[config.mk]
export PLATFORM = asap7
export DESIGN_NAME = branch_resolve_unit_flat
export DESIGN_NICKNAME = d
export VERILOG_FILES = /design/src/rtl/bru_defs.sv /design/src/rtl/branch_resolve_unit_if.sv /design/src/rtl/bru_fifo.sv /design/src/rtl/branch_resolve_unit.sv /design/src/flat_wrapper.sv
export SDC_FILE = /design/constraint.sdc
export NUM_CORES = 1
export LEC_CHECK = 0
export BUFFER_PORTS_ARGS = -buffer_cell BUFx4_ASAP7_75t_R
export CORE_ASPECT_RATIO = 0.5
export CORE_MARGIN = 1
export CORE_UTILIZATION = 54
export CORNER = TC
export CTS_BUF_LIST = BUFx4_ASAP7_75t_R BUFx8_ASAP7_75t_R BUFx16f_ASAP7_75t_R
export DETAILED_ROUTE_END_ITERATION = 10
export PLACE_DENSITY_LB_ADDON = 0.08
export SYNTH_ARGS = -nofsm -noshare
export SYNTH_HDL_FRONTEND = slang
export SYNTH_SLANG_ARGS = --single-unit
export TNS_END_PERCENT = 1
[constraint.sdc]
# times in ps, capacitances in fF
create_clock -name clk -period 470 [get_ports clk]
set_input_delay 94 -clock clk [delete_from_list [all_inputs] [get_ports clk]]
set_output_delay 94 -clock clk [all_outputs]
set_load 1 [all_outputs]
[src/rtl/bru_defs.sv]
// Shared definitions for the branch resolve unit.
// Holds the default PC width, the instruction size used for fall-through,
// the FSM state encoding and the queue entry layout
// {pc, pred_taken, pred_target}, which is 2*XLEN+1 bits wide.
package bru_defs;

    localparam int BRU_XLEN    = 32;
    localparam int INSTR_BYTES = 4;

    typedef enum logic {
        RUN   = 1'b0,
        FLUSH = 1'b1
    } bru_state_e;

    // Entry layout at the default XLEN. The top redeclares the same field
    // order locally so that a non-default XLEN works too.
    typedef struct packed {
        logic [BRU_XLEN-1:0] pc;
        logic                pred_taken;
        logic [BRU_XLEN-1:0] pred_target;
    } bru_entry_t;

    function automatic int entry_width(input int xlen);
        return 2 * xlen + 1;
    endfunction

endpackage

[src/rtl/branch_resolve_unit_if.sv]
// Bus between the branch resolve unit and fetch / execute / predictor.
// slave  : the resolve unit side (consumes push/resolve, drives update/flush)
// master : the environment side (fetch, execute, predictor)
// Signals: push_* from fetch, res_* from execute, upd_* to the predictor,
// flush/redirect_pc to fetch, res_underflow as an error pulse, count as
// queue occupancy.
interface branch_resolve_unit_if #(
    parameter int XLEN     = 32,
    parameter int PTR_BITS = 2
);
    logic            push_valid;
    logic            push_ready;
    logic [XLEN-1:0] push_pc;
    logic            push_pred_taken;
    logic [XLEN-1:0] push_pred_target;
    logic            res_valid;
    logic            res_taken;
    logic [XLEN-1:0] res_target;
    logic            upd_valid;
    logic            upd_taken;
    logic [XLEN-1:0] upd_pc;
    logic            flush;
    logic [XLEN-1:0] redirect_pc;
    logic            res_underflow;
    logic [PTR_BITS:0] count;

    modport slave (
        input  push_valid, push_pc, push_pred_taken, push_pred_target,
        input  res_valid, res_taken, res_target,
        output push_ready, upd_valid, upd_taken, upd_pc,
        output flush, redirect_pc, res_underflow, count
    );

    modport master (
        output push_valid, push_pc, push_pred_taken, push_pred_target,
        output res_valid, res_taken, res_target,
        input  push_ready, upd_valid, upd_taken, upd_pc,
        input  flush, redirect_pc, res_underflow, count
    );
endinterface

[src/rtl/bru_fifo.sv]
// Synchronous DEPTH-entry circular FIFO for in-flight branch records.
// Ports: clk, rst (sync active-high), clear (drop all entries), push/din,
// pop, dout (entry at read pointer, valid when !empty), count, empty, full.
// The caller guarantees push only when !full and pop only when !empty;
// same-cycle push and pop leave count unchanged.
module bru_fifo #(
    parameter int DEPTH    = 4,
    parameter int PTR_BITS = 2,
    parameter int W        = 65
) (
    input  logic              clk,
    input  logic              rst,
    input  logic              clear,
    input  logic              push,
    input  logic [W-1:0]      din,
    input  logic              pop,
    output logic [W-1:0]      dout,
    output logic [PTR_BITS:0] count,
    output logic              empty,
    output logic              full
);
    localparam logic [PTR_BITS:0]   DEPTH_C = (PTR_BITS+1)'(DEPTH);
    localparam logic [PTR_BITS:0]   CNT_ONE = (PTR_BITS+1)'(1);
    localparam logic [PTR_BITS-1:0] PTR_ONE = PTR_BITS'(1);

    logic [W-1:0]          mem [DEPTH];
    logic [PTR_BITS-1:0]   rd_ptr, wr_ptr;
    logic [PTR_BITS:0]     cnt_q;

    assign dout  = mem[rd_ptr];
    assign count = cnt_q;
    assign empty = (cnt_q == '0);
    assign full  = (cnt_q == DEPTH_C);

    // Storage needs no reset: occupancy alone decides what is valid.
    always_ff @(posedge clk) begin
        if (push)
            mem[wr_ptr] <= din;
    end

    always_ff @(posedge clk) begin
        if (rst || clear) begin
            rd_ptr <= '0;
            wr_ptr <= '0;
            cnt_q  <= '0;
        end else begin
            if (push) wr_ptr <= wr_ptr + PTR_ONE;
            if (pop)  rd_ptr <= rd_ptr + PTR_ONE;
            case ({push, pop})
                2'b10:   cnt_q <= cnt_q + CNT_ONE;
                2'b01:   cnt_q <= cnt_q - CNT_ONE;
                default: cnt_q <= cnt_q;
            endcase
        end
    end
endmodule

[src/rtl/branch_resolve_unit.sv]
// Branch resolve unit: queues every predicted branch from fetch in order,
// compares the oldest one against the outcome from execute, updates the
// 2-bit-counter predictor and flushes/redirects fetch on a mispredict.
// Ports: clk, rst_n (synchronous, active-HIGH despite the name),
// bus (branch_resolve_unit_if.slave).
// Optional: define BRU_STATS_EN to add stat_resolved / stat_mispredict
// free-running 32-bit counters.
module branch_resolve_unit
    import bru_defs::*;
#(
    parameter int DEPTH    = 4,
    parameter int PTR_BITS = 2,
    parameter int XLEN     = BRU_XLEN
) (
    input  logic clk,
    input  logic rst_n,
    branch_resolve_unit_if.slave bus
`ifdef BRU_STATS_EN
    ,
    output logic [31:0] stat_resolved,
    output logic [31:0] stat_mispredict
`endif
);
    typedef struct packed {
        logic [XLEN-1:0] pc;
        logic            pred_taken;
        logic [XLEN-1:0] pred_target;
    } entry_t;

    localparam int EW = $bits(entry_t);

    bru_state_e        state_q, state_d;
    entry_t            push_entry, head;
    logic [EW-1:0]     head_raw;
    logic [PTR_BITS:0] count;
    logic              empty, full;
    logic              push_ready;
    logic              res_fire, mispredict, mis_fire, underflow;
    logic              fifo_push, fifo_pop;

    logic              upd_valid_q, upd_taken_q, flush_q, underflow_q;
    logic [XLEN-1:0]   upd_pc_q, redirect_q;

    assign push_entry = '{pc:          bus.push_pc,
                          pred_taken:  bus.push_pred_taken,
                          pred_target: bus.push_pred_target};
    assign head = head_raw;

    // Depends only on state and occupancy, so a same-cycle resolve never
    // opens a slot while full.
    assign push_ready = (state_q == RUN) && !full;

    // Resolves are ignored entirely during the flush cycle.
    assign res_fire  = (state_q == RUN) && bus.res_valid && !empty;
    assign underflow = (state_q == RUN) && bus.res_valid &&  empty;

    assign mispredict = (head.pred_taken != bus.res_taken) ||
                        (bus.res_taken && (head.pred_target != bus.res_target));
    assign mis_fire   = res_fire && mispredict;

    // A mispredict clears the whole queue, so a same-cycle push is dropped
    // and the pop is subsumed by the clear.
    assign fifo_push = bus.push_valid && push_ready && !mis_fire;
    assign fifo_pop  = res_fire && !mispredict;

    bru_fifo #(
        .DEPTH    (DEPTH),
        .PTR_BITS (PTR_BITS),
        .W        (EW)
    ) u_fifo (
        .clk   (clk),
        .rst   (rst_n),
        .clear (mis_fire),
        .push  (fifo_push),
        .din   (push_entry),
        .pop   (fifo_pop),
        .dout  (head_raw),
        .count (count),
        .empty (empty),
        .full  (full)
    );

    always_ff @(posedge clk) begin
        if (rst_n) state_q <= RUN;
        else       state_q <= state_d;
    end

    always_comb begin
        state_d = state_q;
        case (state_q)
            RUN:     if (mis_fire) state_d = FLUSH;
            FLUSH:   state_d = RUN;
            default: state_d = RUN;
        endcase
    end

    always_ff @(posedge clk) begin
        if (rst_n) begin
            upd_valid_q <= 1'b0;
            upd_taken_q <= 1'b0;
            upd_pc_q    <= '0;
            flush_q     <= 1'b0;
            redirect_q  <= '0;
            underflow_q <= 1'b0;
        end else begin
            upd_valid_q <= res_fire;
            flush_q     <= mis_fire;
            underflow_q <= underflow;
            if (res_fire) begin
                upd_pc_q    <= head.pc;
                upd_taken_q <= bus.res_taken;
            end
            if (mis_fire)
                redirect_q <= bus.res_taken ? bus.res_target
                                            : head.pc + XLEN'(INSTR_BYTES);
        end
    end

`ifdef BRU_STATS_EN
    always_ff @(posedge clk) begin
        if (rst_n) begin
            stat_resolved   <= '0;
            stat_mispredict <= '0;
        end else begin
            if (res_fire) stat_resolved   <= stat_resolved + 32'd1;
            if (mis_fire) stat_mispredict <= stat_mispredict + 32'd1;
        end
    end
`endif

    assign bus.push_ready    = push_ready;
    assign bus.upd_valid     = upd_valid_q;
    assign bus.upd_taken     = upd_taken_q;
    assign bus.upd_pc        = upd_pc_q;
    assign bus.flush         = flush_q;
    assign bus.redirect_pc   = redirect_q;
    assign bus.res_underflow = underflow_q;
    assign bus.count         = count;
endmodule

[src/flat_wrapper.sv]
// flat-port wrapper written by rule: the top's interface ports become plain ports
module branch_resolve_unit_flat import bru_defs::*;
#(
    parameter int DEPTH    = 4,
    parameter int PTR_BITS = 2,
    parameter int XLEN     = BRU_XLEN
)
  (clk, rst_n, bus_push_valid, bus_push_pc, bus_push_pred_taken, bus_push_pred_target, bus_res_valid, bus_res_taken, bus_res_target, bus_push_ready, bus_upd_valid, bus_upd_taken, bus_upd_pc, bus_flush, bus_redirect_pc, bus_res_underflow, bus_count);
  branch_resolve_unit_if #(.XLEN(XLEN), .PTR_BITS(PTR_BITS)) bus_i ();
  input  logic clk;
  input  logic rst_n;
  input wire logic [$bits(bus_i.push_valid)-1:0] bus_push_valid;
  input wire logic [$bits(bus_i.push_pc)-1:0] bus_push_pc;
  input wire logic [$bits(bus_i.push_pred_taken)-1:0] bus_push_pred_taken;
  input wire logic [$bits(bus_i.push_pred_target)-1:0] bus_push_pred_target;
  input wire logic [$bits(bus_i.res_valid)-1:0] bus_res_valid;
  input wire logic [$bits(bus_i.res_taken)-1:0] bus_res_taken;
  input wire logic [$bits(bus_i.res_target)-1:0] bus_res_target;
  output wire logic [$bits(bus_i.push_ready)-1:0] bus_push_ready;
  output wire logic [$bits(bus_i.upd_valid)-1:0] bus_upd_valid;
  output wire logic [$bits(bus_i.upd_taken)-1:0] bus_upd_taken;
  output wire logic [$bits(bus_i.upd_pc)-1:0] bus_upd_pc;
  output wire logic [$bits(bus_i.flush)-1:0] bus_flush;
  output wire logic [$bits(bus_i.redirect_pc)-1:0] bus_redirect_pc;
  output wire logic [$bits(bus_i.res_underflow)-1:0] bus_res_underflow;
  output wire logic [$bits(bus_i.count)-1:0] bus_count;
  assign bus_i.push_valid = bus_push_valid;
  assign bus_i.push_pc = bus_push_pc;
  assign bus_i.push_pred_taken = bus_push_pred_taken;
  assign bus_i.push_pred_target = bus_push_pred_target;
  assign bus_i.res_valid = bus_res_valid;
  assign bus_i.res_taken = bus_res_taken;
  assign bus_i.res_target = bus_res_target;
  assign bus_push_ready = bus_i.push_ready;
  assign bus_upd_valid = bus_i.upd_valid;
  assign bus_upd_taken = bus_i.upd_taken;
  assign bus_upd_pc = bus_i.upd_pc;
  assign bus_flush = bus_i.flush;
  assign bus_redirect_pc = bus_i.redirect_pc;
  assign bus_res_underflow = bus_i.res_underflow;
  assign bus_count = bus_i.count;
  branch_resolve_unit #(.DEPTH(DEPTH), .PTR_BITS(PTR_BITS), .XLEN(XLEN)) u_core (.clk(clk), .rst_n(rst_n), .bus(bus_i));
endmodule
After elaboration in Yosys (flattened, before gate mapping)
Memory sizes are Yosys's and may differ from the RTL's. A register that Yosys moved wholly into a read port is not among the register bits.
Index checks and enable logic that the tools add are counted.

storage, ports and cells
  bits in registers = 76
  bits in latches = 0
  bits in writable memories = 260
  ROM bits = 0
  output and inout bits = 72
  memories = 1

operators by class
  $add $sub $neg = 5
  $mul = 0
  divide/modulo/power cells = 0
  magnitude comparators = 0
  equality and inequality tests = 5
  shift-type cells = 0
  muxes and demuxes = 8
  bitwise operators = 1
  reductions and logical operators = 17

memory list
  name               depth  bits a word  rd ports  clocked after Yosys merged registers in  write ports  line            source
  u_core.u_fifo.mem  4      65           1         1                                        1            bru_fifo.sv:26  logic [W-1:0] mem [DEPTH];

operators by type and width
  operator                 number
  $add A32 B3 Y32 const B  1
  $mux W32                 1
  $ne A32 B32 Y1           1
  $logic_and A1 B1 Y1      9
  $pmux W3 S2              1
  $add A2 B1 Y2 const B    2
  $logic_not A1 Y1         4
  $mux W2                  2
  $add A3 B1 Y3 const B    1
  $eq A3 B3 Y1 const B     1
  $logic_not A3 Y1         1
  $mux W1                  3
  $sub A3 B1 Y3 const B    1
  $eq A2 B1 Y1 const B     1
  $eq A2 B2 Y1 const B     1
  $logic_or A1 B1 Y1       2
  $pmux W1 S2              1
  $reduce_bool A2 Y1       1
  $ne A1 B1 Y1             1
  $not A1 Y1               1

Depth between registers and ports, before layout
Gate-level depths: netlist of run 1.

  depth in word-level cells = 8
  gate-level depth with buffers = 15
  depth with buffers taken out = 11

By module
A second synthesis of run 1 with hierarchy kept.

second synthesis, totals
  cell total of the unflattened synthesis = 1920
  area, all modules = 236.619 um^2

by module, submodules not included
  module               instances  cells an instance  area each (um^2)
  bru_fifo             1          1386               173.050
  branch_resolve_unit  1          534                63.569

Worst setup path after synthesis of run 1
No wires, ideal clock.

  path type = reg-to-reg
  start point = register with a tool-made name
  end point = register u_core.redirect_q[27] (netlist: u_core.bus.redirect_pc[27])
  arrival time = 448.7 ps
  setup slack = 1.1 ps
  cell stages (with the launch flop) = 15
  buffers on the path = 6
  cells stage by stage = DFFHQNx1 -> BUFx6f -> BUFx6f -> BUFx3 -> OA211x2 -> AOI21x1 -> XNOR2x2 -> OR4x1 -> OR5x1 -> OAI21x1 -> BUFx6f -> AND2x2 -> BUFx3 -> BUFx3 -> AO22x1

RTL lines
  item                  line                        source
  to (signal assigned)  branch_resolve_unit.sv:114  redirect_q <= bus.res_taken ? bus.res_target
  to (decl)             branch_resolve_unit.sv:42   logic [XLEN-1:0] upd_pc_q, redirect_q;

==> results of run 1 <==
[synth_stat cells (all sizes together) (16+ instances only)]
| cell | number |
|---|---|
| XNOR2 | 27 |
| INV | 204 |
| OA211 | 125 |
| AND2 | 64 |
| OR2 | 16 |
| OR3 | 17 |
| AO21 | 192 |
| NOR2 | 48 |
| DFFHQN | 338 |
| OA21 | 295 |
| NAND2 | 300 |
| BUF | 138 |
| AND3 | 27 |
[routing by layer]
| layer | wire, um | vias to the layer above | global-route usage [%] |
|---|---|---|---|
| M1 | - | 6787 | - |
| M2 | 2260 | 9768 | 30.6 |
| M3 | 2650 | 1005 | 24.4 |
| M4 | 536 | 194 | 2.28 |
| M5 | 195 | 0 | 2.41 |
| M6 | 0 | 0 | 0 |
| M7 | 0 | - | 0 |
[metrics by stage]
| stage | utilization (%) | hold slack [ps] |
|---|---|---|
| 2_1_floorplan | - | 50.5 |
| 3_3_place_gp | 61.7 | 51.9 |
| 3_5_place_dp | 61.7 | 52.2 |
| 4_1_cts | 63.8 | 32.5 |
| 5_1_grt | 65.0 | 25.4 |
| 6_report | 65.0 | 35.0 |
[sequential cells by signal, indices dropped and copies added (netlist names), named ones only]
| signal | flops |
|---|---|
| u_core.u_fifo.mem | 260 |
| u_core.u_fifo.count | 3 |
| u_core.bus.upd_taken | 1 |
| u_core.bus.res_underflow | 1 |
| u_core.state_q | 1 |
| u_core.bus.redirect_pc | 32 |
| u_core.u_fifo.rd_ptr | 2 |
| u_core.u_fifo.wr_ptr | 2 |
| u_core.bus.upd_valid | 1 |
| u_core.bus.upd_pc | 32 |
| u_core.bus.flush | 1 |
[repair_timing]
item,in CTS,in global routing
resized for setup,15,63
endpoints found under the setup margin,296,301
pin swaps,3,54
endpoints found under the hold margin,0,0
cloned,2,6
setup buffers,3,12
[final cells by class]
type,instances,area [um2]
repair buffers,353,39.6
flip-flops and latches,338,98.6
clock inverters,3,0.612
multi-input cells,1217,123
inverters,204,8.98
well taps,136,3.97
fillers,2351,152
clock buffers,29,7.41
[report_power, final]
group,internal (uW),switching [uW]
clock,334,309
sequential,1580,229
combinational,1230,861
total,3140,1400
[worst max path at each step]
| stage | from | end | cells after the start |
|---|---|---|---|
| after floorplan | flip-flop | u_core.bus.redirect_pc[27] | 14 |
| after global placement | flip-flop | u_core.u_fifo.mem[2][16] | 14 |
| after detailed placement | flip-flop | u_core.u_fifo.mem[2][16] | 14 |
| after CTS | flip-flop | u_core.u_fifo.mem[2][46] | 13 |
| after global routing | flip-flop | u_core.u_fifo.mem[3][50] | 17 |
| final | flip-flop | u_core.u_fifo.mem[3][11] | 17 |
[cell families after synthesis]
family	after synthesis
simple gates	508
compound gates	669
flops	338
buf+inv	342
xor+xnor	40
[cell usage in the layout, fill, tap and decap left out, types with 8 or more instances in the layout]
master,instances
AND2x2,64
AND3x1,24
AO21x1,190
AO32x1,10
AOI21x1,12
BUFx12f,13
BUFx16f,20
BUFx3,107
BUFx4,179
BUFx6f,48
BUFx8,8
DFFHQNx1,336
INVx1,200
NAND2x1,283
NAND2x2,17
NOR2x1,48
NOR3x1,14
OA211x2,125
OA21x2,295
OAI21x1,9
OAI22x1,8
OR2x2,16
OR3x1,17
OR4x1,11
XNOR2x2,27
XOR2x2,13
==> reports/metrics.yaml, run 1 <==
synth_fp_nets: 1999
grt_overflow: 0
critPathTopFamily: "buffers and inverters"
cpMaxStageDelayCell: "DFFHQNx3"
numCtsBuffers: 18
endpoint_kind: "flip-flop"
fmax_mhz: 1870
synth_area_leader_cell: "DFFHQNx1"
grt_max_degree: 61
reg2reg_to: "u_core.u_fifo.mem[3][11]"
min_from: "bus_res_valid"
syn2layout_area_growth_pct: 17.4
yosys.area_share.adder_pct: 0
dp_hpwl_mm: 3.94
total_power_uw: 4540
p_leak_uw: 0.279
powerDensity_nw_per_um2: 16100
setup_tns_ps: -15135
pre_cts_ws_ps: -44.1
drive_above_1_share_pct: 44.8
avgRoutedWirePerCell_um: 2.48
min_period_ps: 535
cts_buffer_depth: 3
min_to: "u_core.bus.res_underflow"
pin_count: 174
syn-cell-area_um2: 240
place_congestion: 0.594
rsz0062_at_grt: "true"
drv_slew: 0
worst-path-max-fanout: 8
htreeDepth: 1
ys.flop_type: "DFFHQNx1"
reg2reg_slack_ps: -65
die_h_um: 16.9
drt_iter0_drc: 446
die_area_um2: 538
path_common_cell: "BUFx6f"
wl_mm: 5.64
tightest_slew_ps: 159
worstPathArrival_ps: 618
whs_path_depth: 2
clk_pin_slew_ps: 20
clock_skew_ps: 10.4
violations: "setup timing"
grtUsageTotal_pct: 12.3
path_class: "flip-flop to flip-flop"
yosysSeqAreaShare_pct: 41.1
cp_cell_sequence: "BUFx6f, BUFx12f, BUFx12f, NAND2x2, OA211x2, BUFx3, NOR3x1, OR4x1, OR4x1, OR4x1, OAI21x1, BUFx6f, BUFx6f, NAND2x2, BUFx6f, BUFx6f, OA21x2"
drc_errors: 0
cts_tree: "built"
placed_area_um2: 268
hold_viol_final: 0
finish.instance_area_um2: 282
setup_viol: 300
critPathRequiredTime_ps: 553
cp_num_buf_inv: 8
first_global_vias: 15583
yosys_warnings: 1
die_w_um: 31.8
startpoint_type: "flip-flop"
ir_worst_vdd_v: 0.00484
avgSynthCellArea_um2: 0.127
first_pass_iters: 4
rows: 54
drtAntennaViolNets: 0
reg2reg_depth: 17
cts_sinks: 338
nets: 2234
vias: 17754
synthCells: 1897
slew_headroom_pct: 50.3
synth_comb_area_leader: "compound AO/OA/AOI/OAI gates"
grt_pass1_wl_mm: 8.41
core_area_um2: 434
ys_types: 33
synth_top_area_share_pct: 41.1
cap_violations: 0
finalCritPeriodShare_pct: 114
synth_compound_area_share_pct: 28.8
antenna_cells: 0
viasPerCell: 7.79
initial_core_util_pct: 55.3
cts_root_buffer: "BUFx8"
synth_area_leaders: "DFFHQNx1 (41%), OA21x2 (13%), NAND2x1 (11%)"
port_buffers: 173
clk_latency_ps: 91
ys_ff_latch: 338
status: "finished, violations left"
cp_slowest_stage_delay_ps: 86
hold_path_class: "primary input to flip-flop"
synth_simple_gate_area_share_pct: 19.2
fin_cells: 2280
dp_cells: 2225
fin_ws_ps: -65.2
cts-hold-fix-buffers: 0
synth-async-reset-ratio_pct: 0
synth_xor_area_share_pct: 2.67
Power figures use the tool's default switching activity.
==> run 2: changes to the inputs <==
--- a/config.mk
+++ b/config.mk
@@ -6,9 +6,9 @@
 export NUM_CORES = 1
 export LEC_CHECK = 0
 export BUFFER_PORTS_ARGS = -buffer_cell BUFx4_ASAP7_75t_R
-export CORE_ASPECT_RATIO = 0.5
+export CORE_ASPECT_RATIO = 0.9
 export CORE_MARGIN = 1
-export CORE_UTILIZATION = 54
+export CORE_UTILIZATION = 40
 export CORNER = TC
 export CTS_BUF_LIST = BUFx4_ASAP7_75t_R BUFx8_ASAP7_75t_R BUFx16f_ASAP7_75t_R
 export DETAILED_ROUTE_END_ITERATION = 10
==> run 2 against run 1 <==
  * Count of clock-buffer cells in the layout decreased by 2
  * The run still ends with setup timing unresolved
  * Via count up 0.96%
  * Global-route usage fell by 1.5 points
  * Register-to-register slack gained 11 ps
==> reports/metrics.yaml, run 2 (synthesis gave the netlist of run 1 again) <==
status: "finished, violations left"
violations: "setup timing"
first_global_vias: 15756
endpoint_kind: "flip-flop"
layout_commonest_cell: "DFFHQNx1"
path_class: "flip-flop to flip-flop"
die_h_um: 25.2
worst-path-max-fanout: 7
vias: 17924
cts_sinks: 338
tightest_slew_ps: 166
p_leak_uw: 0.294
clock_skew_ps: 13.3
m3RoutedLength_mm: 2.85
syn2layout_area_growth_pct: 20.9
reg2reg_to: "u_core.u_fifo.mem[1][51]"
fin_ws_ps: -54.5
die_area_um2: 702
rsz0062_at_grt: "true"
cpMaxStageDelayCell: "DFFHQNx3"
ir_worst_vdd_v: 0.00460
die_w_um: 27.8
htreeDepth: 1
setup_viol: 301
cts-hold-fix-buffers: 0
drv_slew: 0
place_congestion: 0.581
hold_path_class: "primary input to flip-flop"
final_cell_mix: "DFFHQNx1 (336), OA21x2 (295), NAND2x1 (277)"
grt_max_degree: 52
initial_core_util_pct: 40.6
clk_latency_ps: 95
worstPathArrival_ps: 599
regMostFlops: "u_core.u_fifo.mem"
drtAntennaViolNets: 0
critPathRequiredTime_ps: 544
avgRoutedWirePerCell_um: 2.74
numCtsBuffers: 20
total_power_uw: 4610
path_common_cell: "BUFx12f"
reg2reg_slack_ps: -54
pin_count: 174
rows: 85
reg2reg_depth: 15
first_pass_iters: 4
port_buffers: 173
pre_cts_ws_ps: -66.6
nets: 2272
whs_path_depth: 2
hold_viol_final: 0
antenna_cells: 0
clk_pin_slew_ps: 21
critPathTopFamily: "simple AND/OR/NAND/NOR gates"
min_period_ps: 524
fmax_mhz: 1910
setup_tns_ps: -11880
startpoint_type: "flip-flop"
utilization_pct: 49.1
wl_m2_mm: 2.93
wl_mm: 6.58
finalCritPeriodShare_pct: 112
cp_num_buf_inv: 5
core_area_um2: 591
viasPerCell: 7.48
cp_cell_sequence: "BUFx6f, BUFx12f, AND2x2, AO21x1, AND3x1, OR4x1, OR4x1, OR5x1, OAI21x1, BUFx6f, NAND2x2, BUFx12f, BUFx12f, NAND2x1, OA21x2"
powerDensity_nw_per_um2: 15900
cts_buffer_depth: 3
min_from: "bus_push_pred_target[10]"
drive_above_1_share_pct: 45.9
grtUsageTotal_pct: 10.8
cap_violations: 0
cts_tree: "built"
cts_root_buffer: "BUFx8"
grt_overflow: 0
drc_errors: 0
cp_slowest_stage_delay_ps: 81
slew_headroom_pct: 48.1
dp_hpwl_mm: 4.63
wl_m4_um: 653
grt_pass1_wl_mm: 9.40
drt_iter0_drc: 392
largest_reg_flops: 260
min_to: "u_core.u_fifo.mem[1][10]"
==> run 2: what timing repair did <==
action,in CTS,in global routing
setup buffers,17,9
gates resized for setup,57,63
pin swaps,8,21
endpoints found under the setup margin,301,302
gates cloned,13,4
==> run 2: how the worst max path moves through the flow <==
| stage | start | end | slack (ps) | depth (start not counted) |
|---|---|---|---|---|
| final | flip-flop | u_core.u_fifo.mem[1][51] | -54 | 15 |
| after global routing | flip-flop | u_core.u_fifo.mem[1][47] | -67 | 15 |
| after CTS | flip-flop | u_core.u_fifo.mem[1][35] | -48 | 15 |
| after detailed placement | flip-flop | u_core.u_fifo.mem[2][0] | -67 | 15 |
| after global placement | flip-flop | u_core.u_fifo.mem[2][28] | -71 | 15 |
| after floorplan | flip-flop | u_core.bus.redirect_pc[27] | 1 | 14 |
==> run 2: power breakdown <==
group | internal [uW] | leakage [uW] | total (uW) | switching, uW
logic | 1260 | 0.205 | 2160 | 895
registers | 1580 | 0.0766 | 1810 | 232
clock network | 322 | 0.0117 | 636 | 313
total | 3170 | 0.294 | 4610 | 1440
==> run 2: layer usage <==
metal | global-route usage (%) | vias up | share of wire, %
M1 | - | 6865 | -
M2 | 28.8 | 10051 | 45
M3 | 19.5 | 885 | 43
M4 | 3.09 | 123 | 9.9
M5 | 1.54 | 0 | 2.2
M6 | 0 | 0 | 0
M7 | 0 | - | 0
==> run 2: layout make-up <==
| type | count | area [um2] |
|---|---|---|
| Fill cell | 3153 | 301 |
| Multi-Input combinational cell | 1217 | 123 |
| Sequential cell | 338 | 98.6 |
| Timing Repair Buffer | 389 | 45.1 |
| Inverter | 204 | 9.03 |
| Clock buffer | 27 | 7.06 |
| Tap cell | 213 | 6.21 |
| Clock inverter | 9 | 1.14 |
==> run 2: stage by stage <==
stage,hold slack [ps],instances,cell area (um2)
after detailed placement,52.4,2320,271
after global routing,25.7,2397,290
after global placement,52.1,2320,271
after CTS,27.3,2386,286
after floorplan,50.5,1897,240
final,31.7,2397,290
